==> config.mk <==
export PLATFORM = ihp-sg13g2
export DESIGN_NAME = fifo_wr_scheduler
export DESIGN_NICKNAME = d
export VERILOG_FILES = /design/src/rtl/fifo_sched_pkg.sv /design/src/rtl/fifo_chan_packer.sv /design/src/rtl/fifo_wr_scheduler.sv
export SDC_FILE = /design/constraint.sdc
export NUM_CORES = 1
export LEC_CHECK = 0
export ABC_AREA = 1
export CAP_MARGIN = 20
export CORE_ASPECT_RATIO = 1.75
export CORE_MARGIN = 20
export CORE_UTILIZATION = 55
export CTS_BUF_LIST = sg13g2_buf_8
export CTS_CLUSTER_SIZE = 8
export DETAILED_ROUTE_END_ITERATION = 8
export DONT_BUFFER_PORTS = 1
export PLACE_DENSITY = 0.74
export SLEW_MARGIN = 20
export SYNTH_ARGS = -nofsm -noshare
export SYNTH_HDL_FRONTEND = slang
export SYNTH_SLANG_ARGS = --single-unit
export TNS_END_PERCENT = 10
==> constraint.sdc <==
create_clock -name wrclk -period 2.48 [get_ports wrclk]
set_clock_uncertainty 0.15 [all_clocks]
set_input_delay 0.248 -clock wrclk [delete_from_list [all_inputs] [get_ports wrclk]]
set_output_delay 0.248 -clock wrclk [all_outputs]
set_load 0.1 [all_outputs]
==> src/rtl/fifo_sched_pkg.sv <==
// fifo_sched_pkg: shared constants, defaults and FSM states for the DCFIFO write scheduler.
// WR_SCHED_HDR_EN selects 3-byte words with a {channel id, seq} header byte.
package fifo_sched_pkg;
    localparam int NCH      = 4;
    localparam int PERIOD_W = 8;
    localparam int USEDW_W  = 14;
    localparam int DATA_W   = 32;
    localparam int ID_W     = 2;
    localparam int SEQ_W    = 6;
    localparam logic [USEDW_W-1:0] FULL_MARK = 14'd16380;
    localparam logic [NCH*PERIOD_W-1:0] PERIOD_RST = {8'd99, 8'd49, 8'd14, 8'd19};
`ifdef WR_SCHED_HDR_EN
    localparam int BPW = 3;
`else
    localparam int BPW = 4;
`endif
    localparam int WORD_W = 8 * BPW;
    typedef enum logic [1:0] {IDLE, RUN, FLUSH} sched_state_e;
endpackage

==> src/rtl/fifo_chan_packer.sv <==
// fifo_chan_packer: per-channel tick counter, byte packer, full-mark check and overflow count.
// WR_SCHED_HDR_EN adds a per-channel 6-bit word sequence number in the header byte.
module fifo_chan_packer
    import fifo_sched_pkg::*;
#(
    parameter int CNT_W = 16
`ifdef WR_SCHED_HDR_EN
    ,parameter int CH_ID = 0
`endif
) (
    input  logic                wrclk,
    input  logic                rst_n,
    input  logic                run,
    input  logic                flush,
    input  logic [PERIOD_W-1:0] period,
    input  logic [7:0]          sample_in,
    input  logic [USEDW_W-1:0]  wrusedw,
    output logic                wrreq,
    output logic [DATA_W-1:0]   wrdata,
    output logic [CNT_W-1:0]    ovf_cnt
);
    logic [PERIOD_W-1:0] pcnt_q, pcnt_d;
    logic [1:0]          bcnt_q, bcnt_d;
    logic [WORD_W-1:0]   word_q, word_d, packed_w;
    logic                wrreq_q, wrreq_d;
    logic [DATA_W-1:0]   wrdata_q, wrdata_d, out_word;
    logic [CNT_W-1:0]    ovf_q, ovf_d;
    logic                tick, done, emit, fits;

    assign tick     = run && pcnt_q == period;
    assign done     = tick && bcnt_q == 2'(BPW - 1);
    assign emit     = done || (flush && bcnt_q != 2'd0);
    assign fits     = wrusedw < FULL_MARK;
    assign packed_w = tick ? word_q | (WORD_W'(sample_in) << {bcnt_q, 3'b000}) : word_q;

`ifdef WR_SCHED_HDR_EN
    logic [SEQ_W-1:0] seq_q, seq_d;
    assign out_word = {ID_W'(CH_ID), seq_q, packed_w};
    assign seq_d    = emit ? seq_q + 1'b1 : seq_q;
    always_ff @(posedge wrclk or negedge rst_n)
        if (!rst_n) seq_q <= '0;
        else        seq_q <= seq_d;
`else
    assign out_word = packed_w;
`endif

    // Leaving RUN (FLUSH or IDLE) clears the packer so the next run starts on lane 0.
    always_comb begin
        pcnt_d   = run ? (tick ? '0 : pcnt_q + 1'b1) : '0;
        bcnt_d   = (!run || done) ? 2'd0 : tick ? bcnt_q + 2'd1 : bcnt_q;
        word_d   = (!run || done) ? '0 : packed_w;
        wrreq_d  = emit && fits;
        wrdata_d = wrreq_d ? out_word : wrdata_q;
        ovf_d    = (emit && !fits && ovf_q != '1) ? ovf_q + 1'b1 : ovf_q;
    end

    always_ff @(posedge wrclk or negedge rst_n) begin
        if (!rst_n) begin
            pcnt_q   <= '0;
            bcnt_q   <= '0;
            word_q   <= '0;
            wrreq_q  <= 1'b0;
            wrdata_q <= '0;
            ovf_q    <= '0;
        end else begin
            pcnt_q   <= pcnt_d;
            bcnt_q   <= bcnt_d;
            word_q   <= word_d;
            wrreq_q  <= wrreq_d;
            wrdata_q <= wrdata_d;
            ovf_q    <= ovf_d;
        end
    end

    assign wrreq   = wrreq_q;
    assign wrdata  = wrdata_q;
    assign ovf_cnt = ovf_q;
endmodule

==> src/rtl/fifo_wr_scheduler.sv <==
// fifo_wr_scheduler: start/stop/flush FSM and period config for the per-channel DCFIFO packers.
// WR_SCHED_HDR_EN switches packers to 3 bytes plus a {channel id, seq} header per word.
module fifo_wr_scheduler
    import fifo_sched_pkg::*;
#(
    parameter int OVF_W = 16
) (
    input  logic                    wrclk,
    input  logic                    rst_n,
    input  logic                    enable,
    input  logic                    cfg_load,
    input  logic [NCH*PERIOD_W-1:0] period_cfg,
    input  logic [7:0]              sample_in,
    input  logic [NCH*USEDW_W-1:0]  wrusedw,
    output logic [NCH-1:0]          wrreq,
    output logic [NCH*DATA_W-1:0]   wrdata,
    output logic [NCH*OVF_W-1:0]    ovf_cnt,
    output logic                    busy
);
    sched_state_e            state_q, state_d;
    logic [NCH*PERIOD_W-1:0] period_q, period_d;

    always_comb begin
        state_d  = state_q;
        period_d = (state_q == IDLE && cfg_load) ? period_cfg : period_q;
        case (state_q)
            IDLE:    state_d = enable ? RUN : IDLE;
            RUN:     state_d = enable ? RUN : FLUSH;
            default: state_d = IDLE;
        endcase
    end

    always_ff @(posedge wrclk or negedge rst_n) begin
        if (!rst_n) begin
            state_q  <= IDLE;
            period_q <= PERIOD_RST;
        end else begin
            state_q  <= state_d;
            period_q <= period_d;
        end
    end

    assign busy = state_q != IDLE;

    for (genvar i = 0; i < NCH; i++) begin : g_ch
        fifo_chan_packer #(
            .CNT_W(OVF_W)
`ifdef WR_SCHED_HDR_EN
            ,.CH_ID(i)
`endif
        ) u_pack (
            .wrclk     (wrclk),
            .rst_n     (rst_n),
            .run       (state_q == RUN),
            .flush     (state_q == FLUSH),
            .period    (period_q[i*PERIOD_W +: PERIOD_W]),
            .sample_in (sample_in),
            .wrusedw   (wrusedw[i*USEDW_W +: USEDW_W]),
            .wrreq     (wrreq[i]),
            .wrdata    (wrdata[i*DATA_W +: DATA_W]),
            .ovf_cnt   (ovf_cnt[i*OVF_W +: OVF_W])
        );
    end
endmodule

# Word-level counts from Yosys, hierarchy flattened
# Index checks and enable logic that the tools add are counted.
# Widths: inputs -> output; s select.
totals:
  regBits: 398
  out_inout_bits: 197
  wordCells: 139
op_classes:
  add_sub_neg: 12
  n_lt_le_gt_ge: 4
  n_eq_ne: 14
  shifts: 4
  muxes: 27
  bitwise: 4
  n_reduce_logical: 48
op_table:
  columns: ["op", "n"]
  rows:
  - ["$mux 32", 8]
  - ["$or 32x32->32", 4]
  - ["$shl 8x5->32", 4]
  - ["$add 16x1->16 const B", 4]
  - ["$mux 8", 8]
  - ["$ne 16x16->1 const B", 4]
  - ["$lt 14x14->1 const B", 4]
  - ["$add 8x1->8 const B", 4]
  - ["$eq 8x8->1", 4]
  - ["$logic_and 1x1->1", 25]
  - ["$mux 2", 9]
  - ["$reduce_bool 2->1", 9]
  - ["$eq 2x2->1 const B", 5]
  - ["$add 2x1->2 const B", 4]
  - ["$logic_or 1x1->1", 8]
  - ["$logic_not 1->1", 5]
  - ["$pmux 2 s2", 1]
  - ["$eq 2x1->1 const B", 1]
  - ["$logic_not 2->1", 1]
  - ["$mux 1", 1]

# Logic depth before layout (Yosys ltp)
# Gate-level depths: netlist (run 1).
logic_depth:
  ltp_word: 6
  depth_mapped: 16
  depth_no_buf: 14

# Hierarchy
# From an unflattened synthesis (run 1), not the netlist that was laid out.
unflattened:
  hier_cells: 1930
  hier_area_um2: 33038.3
by_module_without_submodules:
  columns: ["mod", "instances", "cells_each", "area_each_um2", "seq_area_each_um2"]
  rows:
  - ["fifo_chan_packer", 4, 439, 7584.2, 4458.0]
  - ["fifo_wr_scheduler", 1, 174, 2701.6, 1665.6]

# Worst setup path before layout (run 1)
# Ideal clock, no wire load.
synth_timing:
  kind: "register to register"
  start: "register g_ch[2].u_pack.ovf_q[0]"
  end: "register g_ch[2].u_pack.ovf_q[5]"
  t_arrival_ns: 1.806
  required_ns: 2.201
  setup_slack_ns: 0.394
  path_stages_with_launch: 15
  synth_period_minus_slack_ns: 2.086
  path_cell_list: "dfrbpq_1 nand2_2 nor2_2 nand2_2 nor2b_2 nand3_1 nor3_2 nand3_1 nor3_2 nand3_1 buf_4 nand2_2 buf_8 nand2_1 o21ai_1"
synth_via:
  elab_chain_cells: 2
  elab_cells_between_ends: 3
synth_lines:
  columns: ["item", "line", "rtl"]
  rows:
  - ["start, declared", "fifo_chan_packer.sv:27", "logic [CNT_W-1:0] ovf_q, ovf_d;"]
  - ["start signal, assigned", "fifo_chan_packer.sv:71", "ovf_q <= ovf_d;"]
  - ["branches (longest 2 deep; another with $add 16x1->16)", null, null]
# Several ways; the timed one is not identified.
# A chain may end at the register's enable or synchronous reset.

# Worst setup path after layout (run 1)
layout_timing:
  start: "register g_ch[1].u_pack.ovf_q[1]"
  end: "register g_ch[1].u_pack.ovf_q[8]"
layout_via:
  elab_chain_cells: 2
  elab_cells_between_ends: 3
layout_lines:
  columns: ["item", "line"]
  rows:
  - ["start, declared", "fifo_chan_packer.sv:27"]
  - ["start signal, assigned", "fifo_chan_packer.sv:71"]
  - ["branches (longest 2 deep; another with $add 16x1->16)", null]
# Several ways; the timed one is not identified.

==> parameters.txt, run 1 <==
Parameter                              Value

Floorplanning
  Horiz. Die Dim    221 µm
  Number of tap cells inserted    0
  Initial Utilization    0.557
  Core Rows    83
  Die Y    357 µm
  Die Outline Area    roughly 0.079 mm²
  Placeable Area    0.0566 mm²
  Number of I/O pins    297

Yosys
  Summed instance area of the synthesized netlist    0.0315 mm²
  Number of distinct library cells after synthesis    35
  Post-Synthesis Cells    1746
  Warnings, synthesis    1
  Sequential share of the synthesized area    0.618
  Leading area contributor after synthesis    dfrbpq_1
  Largest cells by area after synthesis    dfrbpq_1 62%, nor2_1 5.2%, a21oi_1 4.5%
  Average cell area after synthesis    18.1 µm²
  Top_reg_cell synth    dfrbpq_1
  Mapped Nets    ~1800
  Number of storage elements in the synthesis netlist    between 300 and 400
  Area share of the largest cell type after synthesis    0.618

Place
  HPWL after detailed placement    43.9 mm
  Count of input and output buffers    0
  Pre-CTS setup slack    320 ps
  RePlAce Congestion    0.564
  Total cell area at the placement stage    0.0319 mm²
  Post-placement cell count    1807

Timing
  Worst hold slack    -61.3 ps
  RSZ-0062 raised after global routing    no
  Remaining max-slew budget at the tightest pin    0.629
  Final Hold Violating Endpoints    11
  Worst Slack Setup Final    260 ps
  Slew at the pin closest to its max-slew limit    931 ps
  Fraction of the cycle the final worst path needs    0.895
  Post-route minimum period    2220 ps
  Pins over their fanout limit    0
  Peak Freq    451 MHz
  Final setup violation count    0
  Number of pins with negative max-slew slack in the final report    0
  Total Negative Setup Slacks    0 ps

Power
  Combinational share of power    0.037
  Total power draw    14.5 mW
  Leakage power total    roughly 1600 nW
  Switching portion of total power    0.215
  Worst VDD drop    6.84 mV
  Clock group share of total power    0.239
  Part of the power in registers    0.724
  NetSw    3.11 mW
  Cell Int Power    11.4 mW
  Power per unit of standard cell area    422 mW/mm²

Finish
  Number of fill cells    2730
  Finished Core Util    0.607
  Share of layout cells above drive strength 1    0.0650
  Most frequent standard cell in the layout excluding fill and tap cells    dfrbpq_1
  Syn-to-layout area delta    8.97%
  Final layout net count    2018
  Post-Layout Cell Count    1950
  Leading cell types in the layout, fill and taps excluded    398 x dfrbpq_1, 228 x nor2_1, 189 x inv_1, 185 x nand2_1, 155 x a21oi_1
  Area of all placed cells without fillers    0.0344 mm²

Worst setup path
  Launch point of the worst reg-to-reg path    g_ch[1].u_pack.ovf_cnt[1]
  Type of element capturing the critical path    flip-flop
  Capture instance of the worst register-to-register path    g_ch[1].u_pack.ovf_cnt[8]
  Number of cells traversed by the worst register-to-register path    11
  Largest driver fanout on the critical path    8
  Crit start category    flip-flop
  Required @ worst endpoint    between 2000 and 3000 ps
  Setup slack of the worst register-to-register path    260 ps
  Path type of the worst setup path    reg -> reg
  Sequence of cells on the critical path    nand2_1 > nor3_2 > nand4_1 > nor3_2 > nand4_1 > nor3_2 > nand3_1 > nand2_2 > buf_1 > nand2_1 > nand2_1
  Crit-path slowest cell    nand3_1
  Longest individual stage delay on the worst path    310 ps
  Critical Path AT    2270 ps

CTS
  Root buffer selected by CTS    buf_8
  Number of clock sinks    398
  Post-cts gate resize count    0
  Clock insertion delay at the later pin of the skew report    approximately 320 ps
  Number of levels in the clock H-tree    3
  Clock input transition at the sequential cells of the worst setup and hold paths    ~30 ps
  Bufs on Longest Clock Path    3
  CTS tree    built
  Total CTS buffers    59

Global routing
  Initial antenna violation count    4
  Gr usage total    0.105
  Maximum number of pins on one net before global-route repair    ~400
  Number of global-route vias before repair    12200
  First-pass GRT wire length    94.0 mm
  Aggregate global routing overflow    0

Detailed routing
  DRC violations left    0
  Iteration-0 DRC count of the detailed router    692
  Routed vias    12400
  Routed length per placed instance    32.7 µm
  Post-DR vias/cell    about 6.3
  Detailed Routing Iterations Pass 1    5
  Post-route antenna net violation count    0
  Detailed-route wire length    63.8 mm

Run status
  Outcome    finished, violations left
  Violated checks    hold timing

Job
  Max-capacitance violation count    0

Worst hold path
  Worst min-delay path category    in -> async
## per-layer routing
metal / wire length, µm / part of all wire / global-route usage
Metal5: 66 / 0.0010 / 0
Metal4: 1620 / 0.025 / 0.00310
Metal3: 28500 / 0.45 / 0.164
Metal2: 33600 / 0.53 / 0.264
## state kept, by name (all words and copies together) (netlist names)
register             flops
g_ch.u_pack.wrdata     128
state_q                  2
g_ch.u_pack.word_q     128
g_ch.u_pack.bcnt_q       8
period_q                32
g_ch.u_pack.pcnt_q      32
g_ch.u_pack.ovf_cnt     64
g_ch.u_pack.wrreq        4
## what timing repair did
| item | CTS | global route |
|---|---|---|
| hold buffers | 49 | 1 |
| setup buffers | 0 | 0 |
| hold endpoints to repair | 82 | 1 |
## critical path, delay by kind of cell, from the launching register on
family | cells | cell delay, ps
and+or+nand+nor | 10 | 1570
buffers and inverters | 1 | 210
DFF | 1 | 180
## power groups by stage
stage / sequential (mW) / clock, mW / combinational, mW
finish: 10.5 / 3.47 / 0.530
global route: 10.6 / 3.74 / 0.599
CTS: 10.5 / 3.50 / 0.526
detailed placement: 10.6 / 0 / 0.449
global placement: 10.6 / 0 / 0.430
floorplan: 10.5 / 0 / 0.362
## synth_stat cells, types with 24 or more instances
cell,n
nand2_1,185
a21oi_1,155
nor2_1,228
o21ai_1,78
dfrbpq_1,398
nand3_1,70
mux2_1,77
nor2b_1,73
nor3_1,39
inv_1,189
buf_1,51
a21o_1,24
nand4_1,34
xnor2_1,26
## worst max-delay path by stage
stage / startpoint / endpoint / slack, ps / depth (start not counted)
after floorplan: g_ch[2].u_pack.ovf_cnt[0] / g_ch[2].u_pack.ovf_cnt[5] / 390 / 14
final: g_ch[1].u_pack.ovf_cnt[1] / g_ch[1].u_pack.ovf_cnt[8] / 260 / 11
after global routing: g_ch[1].u_pack.ovf_cnt[1] / g_ch[1].u_pack.ovf_cnt[2] / 80 / 11
after CTS: g_ch[1].u_pack.ovf_cnt[1] / g_ch[1].u_pack.ovf_cnt[8] / 310 / 11
after detailed placement: g_ch[1].u_pack.ovf_cnt[1] / g_ch[1].u_pack.ovf_cnt[8] / 320 / 11
after global placement: state_q[1] / g_ch[1].u_pack.wrdata[30] / 410 / 13
## cells by family (layout without fill, tap and decap cells)
group           count (synthesis)  count (layout)  share of synthesized area
compound gates                262             262                     0.0788
flops                         398             398                      0.618
xor+xnor                       37              37                     0.0170
other cells                     0              27                          0
mux                            77              77                     0.0443
simple gates                  694             694                      0.183
buf+inv                       278             455                     0.0585
## area by class of cell
class | instances | area [µm²] | area share
flip-flops and latches | 398 | 19500 | 0.567
clock buffers | 65 | 1530 | 0.0446
multi-input cells | 1070 | 10200 | 0.297
clock inverters | 1 | 7.26 | 0.000211
repair buffers | 196 | 1930 | 0.0560
diodes | 27 | 147 | 0.00428
inverters | 193 | 1060 | 0.0309
(Power assumes the default switching activity.)
==> run 2, diff against run 1 <==
--- a/config.mk
+++ b/config.mk
@@ -15,6 +15,7 @@
 export DETAILED_ROUTE_END_ITERATION = 8
 export DONT_BUFFER_PORTS = 1
 export PLACE_DENSITY = 0.74
+export RECOVER_POWER = 50
 export SLEW_MARGIN = 20
 export SYNTH_ARGS = -nofsm -noshare
 export SYNTH_HDL_FRONTEND = slang
==> parameters.txt, run 2 (synthesis gave the netlist of run 1 again) <==
Parameter                              Value

Timing
  Slew at the pin closest to its max-slew limit    523 ps (was 931 ps)
  Total Negative Setup Slacks    0 ps (unchanged)
  Fraction of the cycle the final worst path needs    0.895 (about the same)
  RSZ-0062 raised after global routing    no (unchanged)
  Post-route minimum period    2220 ps (about the same)
  Final Hold Violating Endpoints    31 (was 11)
  Final setup violation count    0 (unchanged)
  Peak Freq    451 MHz (about the same)
  Pins over their fanout limit    0 (unchanged)
  Remaining max-slew budget at the tightest pin    0.792 (was 0.629)
  Worst hold slack    -65.0 ps (was -61.3 ps)
  Number of pins with negative max-slew slack in the final report    0 (unchanged)

Global routing
  Aggregate global routing overflow    0 (unchanged)
  Initial antenna violation count    4 (unchanged)
  First-pass GRT wire length    94.0 mm (unchanged)
  Gr usage total    0.105 (unchanged)
  Number of global-route vias before repair    12200 (unchanged)
  Maximum number of pins on one net before global-route repair    399 (unchanged)

CTS
  CTS tree    built (unchanged)
  Number of clock sinks    398 (unchanged)
  Clock insertion delay at the later pin of the skew report    320 ps (about the same)
  Root buffer selected by CTS    buf_8 (unchanged)
  Total CTS buffers    59 (unchanged)
  Post-cts gate resize count    0 (unchanged)
  Bufs on Longest Clock Path    3 (unchanged)
  Number of levels in the clock H-tree    3 (unchanged)
  Clock input transition at the sequential cells of the worst setup and hold paths    30 ps (about the same)

Floorplanning
  Core Rows    83 (unchanged)
  Number of tap cells inserted    0 (unchanged)
  Horiz. Die Dim    221 µm (unchanged)
  Initial Utilization    0.557 (unchanged)
  Number of I/O pins    297 (unchanged)
  Die Outline Area    0.0788 mm² (unchanged)
  Die Y    357 µm (unchanged)
  Placeable Area    0.0566 mm² (unchanged)

Place
  Count of input and output buffers    0 (unchanged)
  RePlAce Congestion    0.564 (unchanged)
  HPWL after detailed placement    43.9 mm (unchanged)

Worst setup path
  Critical path origin    g_ch[1].u_pack.ovf_cnt[1] (unchanged)
  Path type of the worst setup path    reg -> reg (unchanged)
  Sequence of cells on the critical path    nand2_1 > nor3_2 > nand4_1 > nor3_2 > nand4_1 > nor3_2 > nand3_1 > nand2_2 > buf_1 > nand2_1 > nand2_1 (unchanged)
  Required @ worst endpoint    2530 ps (about the same)
  Type of element capturing the critical path    flip-flop (unchanged)
  Largest driver fanout on the critical path    8 (unchanged)
  Longest individual stage delay on the worst path    320 ps (was 310 ps)
  Crit start category    flip-flop (unchanged)
  Critical Path AT    2260 ps (was 2270 ps)
  Launch point of the worst reg-to-reg path    g_ch[1].u_pack.ovf_cnt[1] (unchanged)
  Crit-path slowest cell    nand3_1 (unchanged)

Detailed routing
  DRC violations left    0 (unchanged)
  Detailed Routing Iterations Pass 1    5 (unchanged)
  Top routing layer used    Metal5 (unchanged)
  Total routed wire length on the Metal2 layer    33.7 mm (was 33.6 mm)
  Routed length per placed instance    32.7 µm (about the same)
  Total length of routed Metal3 wires    28.5 mm (about the same)
  Post-DR vias/cell    6.37 (was 6.34)
  Post-route antenna net violation count    0 (unchanged)
  Iteration-0 DRC count of the detailed router    665 (was 692)
  Length of routed Metal4 wiring    1.54 mm (was 1.62 mm)
  Detailed-route wire length    63.8 mm (about the same)
  Routed vias    12400 (about the same)

Worst hold path
  Worst min-delay path category    in -> async (unchanged)

Power
  Worst VDD drop    6.84 mV (about the same)
  Power per unit of standard cell area    422 mW/mm² (about the same)
  Leakage power total    1600 nW (about the same)

Finish
  Syn-to-layout area delta    8.96% (was 8.97%)
  Final layout net count    2018 (unchanged)
  Most frequent standard cell in the layout excluding fill and tap cells    dfrbpq_1 (unchanged)
  Share of layout cells above drive strength 1    0.0645 (was 0.0650)
  Leading cell types in the layout, fill and taps excluded    398 x dfrbpq_1, 228 x nor2_1, 189 x inv_1, 186 x nand2_1, 155 x a21oi_1 (was 398 x dfrbpq_1, 228 x nor2_1, 189 x inv_1, 185 x nand2_1, 155 x a21oi_1)

Run status
  Outcome    finished, violations left (unchanged)
  Violated checks    hold timing (unchanged)

Job
  Max-capacitance violation count    0 (unchanged)
==> run 2: cell types whose count changed in the layout (fill, tap and decap cells not counted) <==
| cell | previous run | this run |
|---|---|---|
| nand2_2 | 13 | 12 |
| nand2_1 | 185 | 186 |
==> run 2: final cells by class <==
| cell class | instances | area, µm² |
|---|---|---|
| multi-input combinational | 1070 | 10200 |
| inverter | 193 | 1060 |
| fill | 2731 | 22300 |
| antenna | 27 | 147 |
| clock inverter | 1 | 7.26 |
| sequential | 398 | 19500 |
| clock buffer | 65 | 1530 |
| timing repair buffer | 196 | 1930 |
==> run 2: per-layer routing <==
metal   track usage  vias up
Metal1            -     6384
Metal2        0.264     5785
Metal3        0.164      251
Metal5            0        -
Metal4      0.00310        8
==> run 2: worst paths after layout <==
kind                                        endpoint  slack (ps)  depth (start not counted)
max                        g_ch[1].u_pack.ovf_cnt[8]         260                         11
min                         g_ch[3].u_pack.wrdata[4]         -60                          0
max reg2reg                g_ch[1].u_pack.ovf_cnt[8]         260                         11
min reg2reg                g_ch[0].u_pack.word_q[27]         120                          1
max in group asynchronous   g_ch[3].u_pack.wrdata[9]        1880                          1
min in group wrclk          g_ch[1].u_pack.word_q[6]          20                          3
==> run 2: worst max-delay path, delay by kind of cell, from the launching register on <==
family / cells / cell delay [ps]
and+or+nand+nor: 10 / 1560
buffers and inverters: 1 / 210
DFF: 1 / 180
==> run 2: power by group <==
part / switching, mW / internal, mW / total, mW
combinational: 0.290 / 0.240 / 0.530
sequential: 1.28 / 9.21 / 10.5
clock: 1.54 / 1.93 / 3.47
==> run 2: timing repair <==
action	in CTS	in global routing
endpoints found under the hold margin	82	1
hold buffers	49	1
setup buffers	0	0
==> run 2: per-stage QoR <==
| stage | utilization | total power [mW] | instance area (µm²) | setup WS [ps] | instances |
|---|---|---|---|---|---|
| floorplan | - | 10.8 | 31500 | 394 | 1746 |
| global placement | 0.562 | 11.0 | 31900 | 410 | 1806 |
| global route | 0.606 | 14.9 | 34300 | 75.0 | 1941 |
| detailed placement | 0.563 | 11.1 | 31900 | 320 | 1807 |
| finish | 0.607 | 14.5 | 34400 | 261 | 1950 |
| CTS | 0.604 | 14.6 | 34200 | 306 | 1922 |
==> run 3, diff against run 2 <==
--- a/config.mk
+++ b/config.mk
@@ -5,7 +5,6 @@
 export SDC_FILE = /design/constraint.sdc
 export NUM_CORES = 1
 export LEC_CHECK = 0
-export ABC_AREA = 1
 export CAP_MARGIN = 20
 export CORE_ASPECT_RATIO = 1.75
 export CORE_MARGIN = 20
@@ -14,7 +13,7 @@
 export CTS_CLUSTER_SIZE = 8
 export DETAILED_ROUTE_END_ITERATION = 8
 export DONT_BUFFER_PORTS = 1
-export PLACE_DENSITY = 0.74
+export PLACE_DENSITY = 0.75
 export RECOVER_POWER = 50
 export SLEW_MARGIN = 20
 export SYNTH_ARGS = -nofsm -noshare
==> parameters.txt, run 3 <==
Parameter                              Value

Worst setup path
  Crit start category    flip-flop (unchanged)
  Path type of the worst setup path    reg -> reg (unchanged)
  End point of the critical path    g_ch[1].u_pack.wrdata[7] (was g_ch[1].u_pack.ovf_cnt[8])
  Required @ worst endpoint    2510 ps (was 2530 ps)
  Critical path origin    state_q[1] (was g_ch[1].u_pack.ovf_cnt[1])
  Launch point of the worst reg-to-reg path    state_q[1] (was g_ch[1].u_pack.ovf_cnt[1])
  Number of cells traversed by the worst register-to-register path    6 (was 11)
  Type of element capturing the critical path    flip-flop (unchanged)
  Capture instance of the worst register-to-register path    g_ch[1].u_pack.wrdata[7] (was g_ch[1].u_pack.ovf_cnt[8])
  Largest driver fanout on the critical path    8 (unchanged)
  Setup slack of the worst register-to-register path    450 ps (was 260 ps)
  Critical Path AT    2060 ps (was 2260 ps)

Place
  Count of input and output buffers    0 (unchanged)
  Pre-CTS setup slack    423 ps (was 320 ps)
  Post-placement cell count    1526 (was 1807)
  RePlAce Congestion    0.592 (was 0.564)
  HPWL after detailed placement    39.5 mm (was 43.9 mm)

Run status
  Outcome    finished, violations left (unchanged)
  Violated checks    hold timing (unchanged)

Timing
  Final Hold Violating Endpoints    77 (was 31)
  Final setup violation count    0 (unchanged)
  Total Negative Setup Slacks    0 ps (unchanged)
  Worst Slack Setup Final    449 ps (was 261 ps)
  Worst hold slack    -79.0 ps (was -65.0 ps)
  Fraction of the cycle the final worst path needs    0.819 (was 0.895)
  Slew at the pin closest to its max-slew limit    1000 ps (was 523 ps)
  Post-route minimum period    2030 ps (was 2220 ps)
  Pins over their fanout limit    0 (unchanged)
  Peak Freq    492 MHz (was 451 MHz)
  Number of pins with negative max-slew slack in the final report    0 (unchanged)
  Remaining max-slew budget at the tightest pin    0.601 (was 0.792)
  RSZ-0062 raised after global routing    no (unchanged)

Finish
  Leading cell types in the layout, fill and taps excluded    398 x dfrbpq_1, 278 x nor2_1, 267 x a21oi_1, 154 x buf_1, 73 x xnor2_1 (was 398 x dfrbpq_1, 228 x nor2_1, 189 x inv_1, 186 x nand2_1, 155 x a21oi_1)
  Final layout net count    1748 (was 2018)
  Most frequent standard cell in the layout excluding fill and tap cells    dfrbpq_1 (unchanged)
  Number of fill cells    2498 (was 2731)
  Post-Layout Cell Count    1654 (was 1950)
  Syn-to-layout area delta    8.81% (was 8.96%)
  Share of layout cells above drive strength 1    0.0593 (was 0.0645)

Detailed routing
  Routed length per placed instance    34.9 µm (was 32.7 µm)
  Detailed Routing Iterations Pass 1    5 (unchanged)
  Post-route antenna net violation count    0 (unchanged)
  DRC violations left    0 (unchanged)
  Detailed-route wire length    57.7 mm (was 63.8 mm)
  Routed vias    11000 (was 12400)
  Iteration-0 DRC count of the detailed router    681 (was 665)
  Post-DR vias/cell    6.63 (was 6.37)

Yosys
  Post-Synthesis Cells    1480 (was 1746)
  Summed instance area of the synthesized netlist    0.0298 mm² (was 0.0315 mm²)
  Most common library cells after synthesis    398 x dfrbpq_1, 278 x nor2_1, 267 x a21oi_1, 73 x xnor2_1, 50 x buf_1 (was 398 x dfrbpq_1, 228 x nor2_1, 189 x inv_1, 185 x nand2_1, 155 x a21oi_1)
  Area share of the largest cell type after synthesis    0.653 (was 0.618)
  Most repeated cell in the gate-level netlist after synthesis    dfrbpq_1 (unchanged)
  Mapped Nets    1580 (was 1846)
  Number of distinct library cells after synthesis    31 (was 35)
  Leading area contributor after synthesis    dfrbpq_1 (unchanged)
  Largest cells by area after synthesis    dfrbpq_1 65%, a21oi_1 8.1%, nor2_1 6.8% (was dfrbpq_1 62%, nor2_1 5.2%, a21oi_1 4.5%)
  Average cell area after synthesis    20.2 µm² (was 18.1 µm²)
  Warnings, synthesis    1 (unchanged)
  Top_reg_cell synth    dfrbpq_1 (unchanged)
  Sequential share of the synthesized area    0.653 (was 0.618)
  Number of storage elements in the synthesis netlist    398 (unchanged)

Global routing
  Aggregate global routing overflow    0 (unchanged)
  Maximum number of pins on one net before global-route repair    399 (unchanged)
  Initial antenna violation count    1 (was 4)
  Number of global-route vias before repair    11300 (was 12200)
  First-pass GRT wire length    84.9 mm (was 94.0 mm)
  Gr usage total    0.0975 (was 0.105)

Floorplanning
  Placeable Area    0.0531 mm² (was 0.0566 mm²)
  Core Rows    80 (was 83)
  Horiz. Die Dim    216 µm (was 221 µm)
  Initial Utilization    0.562 (was 0.557)
  Die Outline Area    0.0752 mm² (was 0.0788 mm²)
  Die Y    348 µm (was 357 µm)
  Number of I/O pins    297 (unchanged)
  Number of tap cells inserted    0 (unchanged)

Worst hold path
  Worst min-delay path category    in -> async (unchanged)

CTS
  Number of levels in the clock H-tree    3 (unchanged)
  Total CTS buffers    59 (unchanged)
  Root buffer selected by CTS    buf_8 (unchanged)
  Bufs on Longest Clock Path    3 (unchanged)
  Number of clock sinks    398 (unchanged)
  Clock insertion delay at the later pin of the skew report    310 ps (was 320 ps)
  CTS tree    built (unchanged)
  Post-cts gate resize count    0 (unchanged)
  Clock input transition at the sequential cells of the worst setup and hold paths    30 ps (about the same)

Power
  Leakage power total    1490 nW (was 1600 nW)
  Power per unit of standard cell area    395 mW/mm² (was 422 mW/mm²)
  Worst VDD drop    4.02 mV (was 6.84 mV)

Job
  Max-capacitance violation count    0 (unchanged)
-- run 3: cell type report --
type                       instances  area (µm²)  share of cell area
sequential                       398       19500               0.600
clock buffer                      65        1530              0.0472
timing repair buffer             206        1950              0.0599
antenna                            1        5.44            0.000168
inverter                          21         114             0.00352
clock inverter                     1        7.26            0.000224
multi-input combinational        962        9370               0.289
-- run 3: through the flow --
step           total power [mW]   util  cell area (µm²)  hold WS (ps)
2_1_floorplan              9.28      -            29800           104
3_3_place_gp               9.34  0.566            30100           113
3_5_place_dp               9.35  0.566            30100           115
4_1_cts                    12.8  0.609            32400          3.95
5_1_grt                    13.1  0.611            32500          15.6
6_report                   12.8  0.611            32500         -79.0
-- run 3: kinds of logic (layout without fill, tap and decap cells) --
family / Yosys count / after routing / share of synthesized area
and+or+nand+nor: 522 / 522 / 0.150
DFF: 398 / 398 / 0.653
buffers and inverters: 120 / 293 / 0.0327
muxes: 24 / 24 / 0.0146
AOI/OAI and AO/OA: 302 / 302 / 0.0937
xor gates and xnor gates: 114 / 114 / 0.0554
other: 0 / 1 / 0
-- run 3: how the worst min path moves through the flow --
stage	end
after CTS	g_ch[3].u_pack.wrdata[12]
after floorplan	g_ch[0].u_pack.word_q[24]
after global placement	state_q[0]
after detailed placement	g_ch[2].u_pack.word_q[26]
after global routing	g_ch[1].u_pack.ovf_cnt[7]
final	g_ch[3].u_pack.wrdata[10]
-- run 3: what timing repair did --
item | in CTS | in global routing
setup buffers | 0 | 0
hold buffers | 45 | 0
hold endpoints to repair | 234 | 0
-- run 3: metal layers --
layer   vias up  routed length (µm)  track usage
Metal4        2                1010      0.00281
Metal5        -                   3            0
Metal1     5660                   -            -
Metal2     5161               31100        0.249
Metal3      144               25600        0.150
-- run 3: critical path, cell delays in order (launching register included) --
cell	delay, ps
dfrbpq_1	200
nand2b_1	210
nor4_2	230
nand3_1	370
nor3_2	440
a21oi_1	190
a21oi_1	110
-- run 3: where the power goes --
group	internal, mW	total, mW	switching [mW]
sequential	8.84	9.02	0.175
combinational	0.150	0.336	0.186
clock	1.93	3.46	1.53
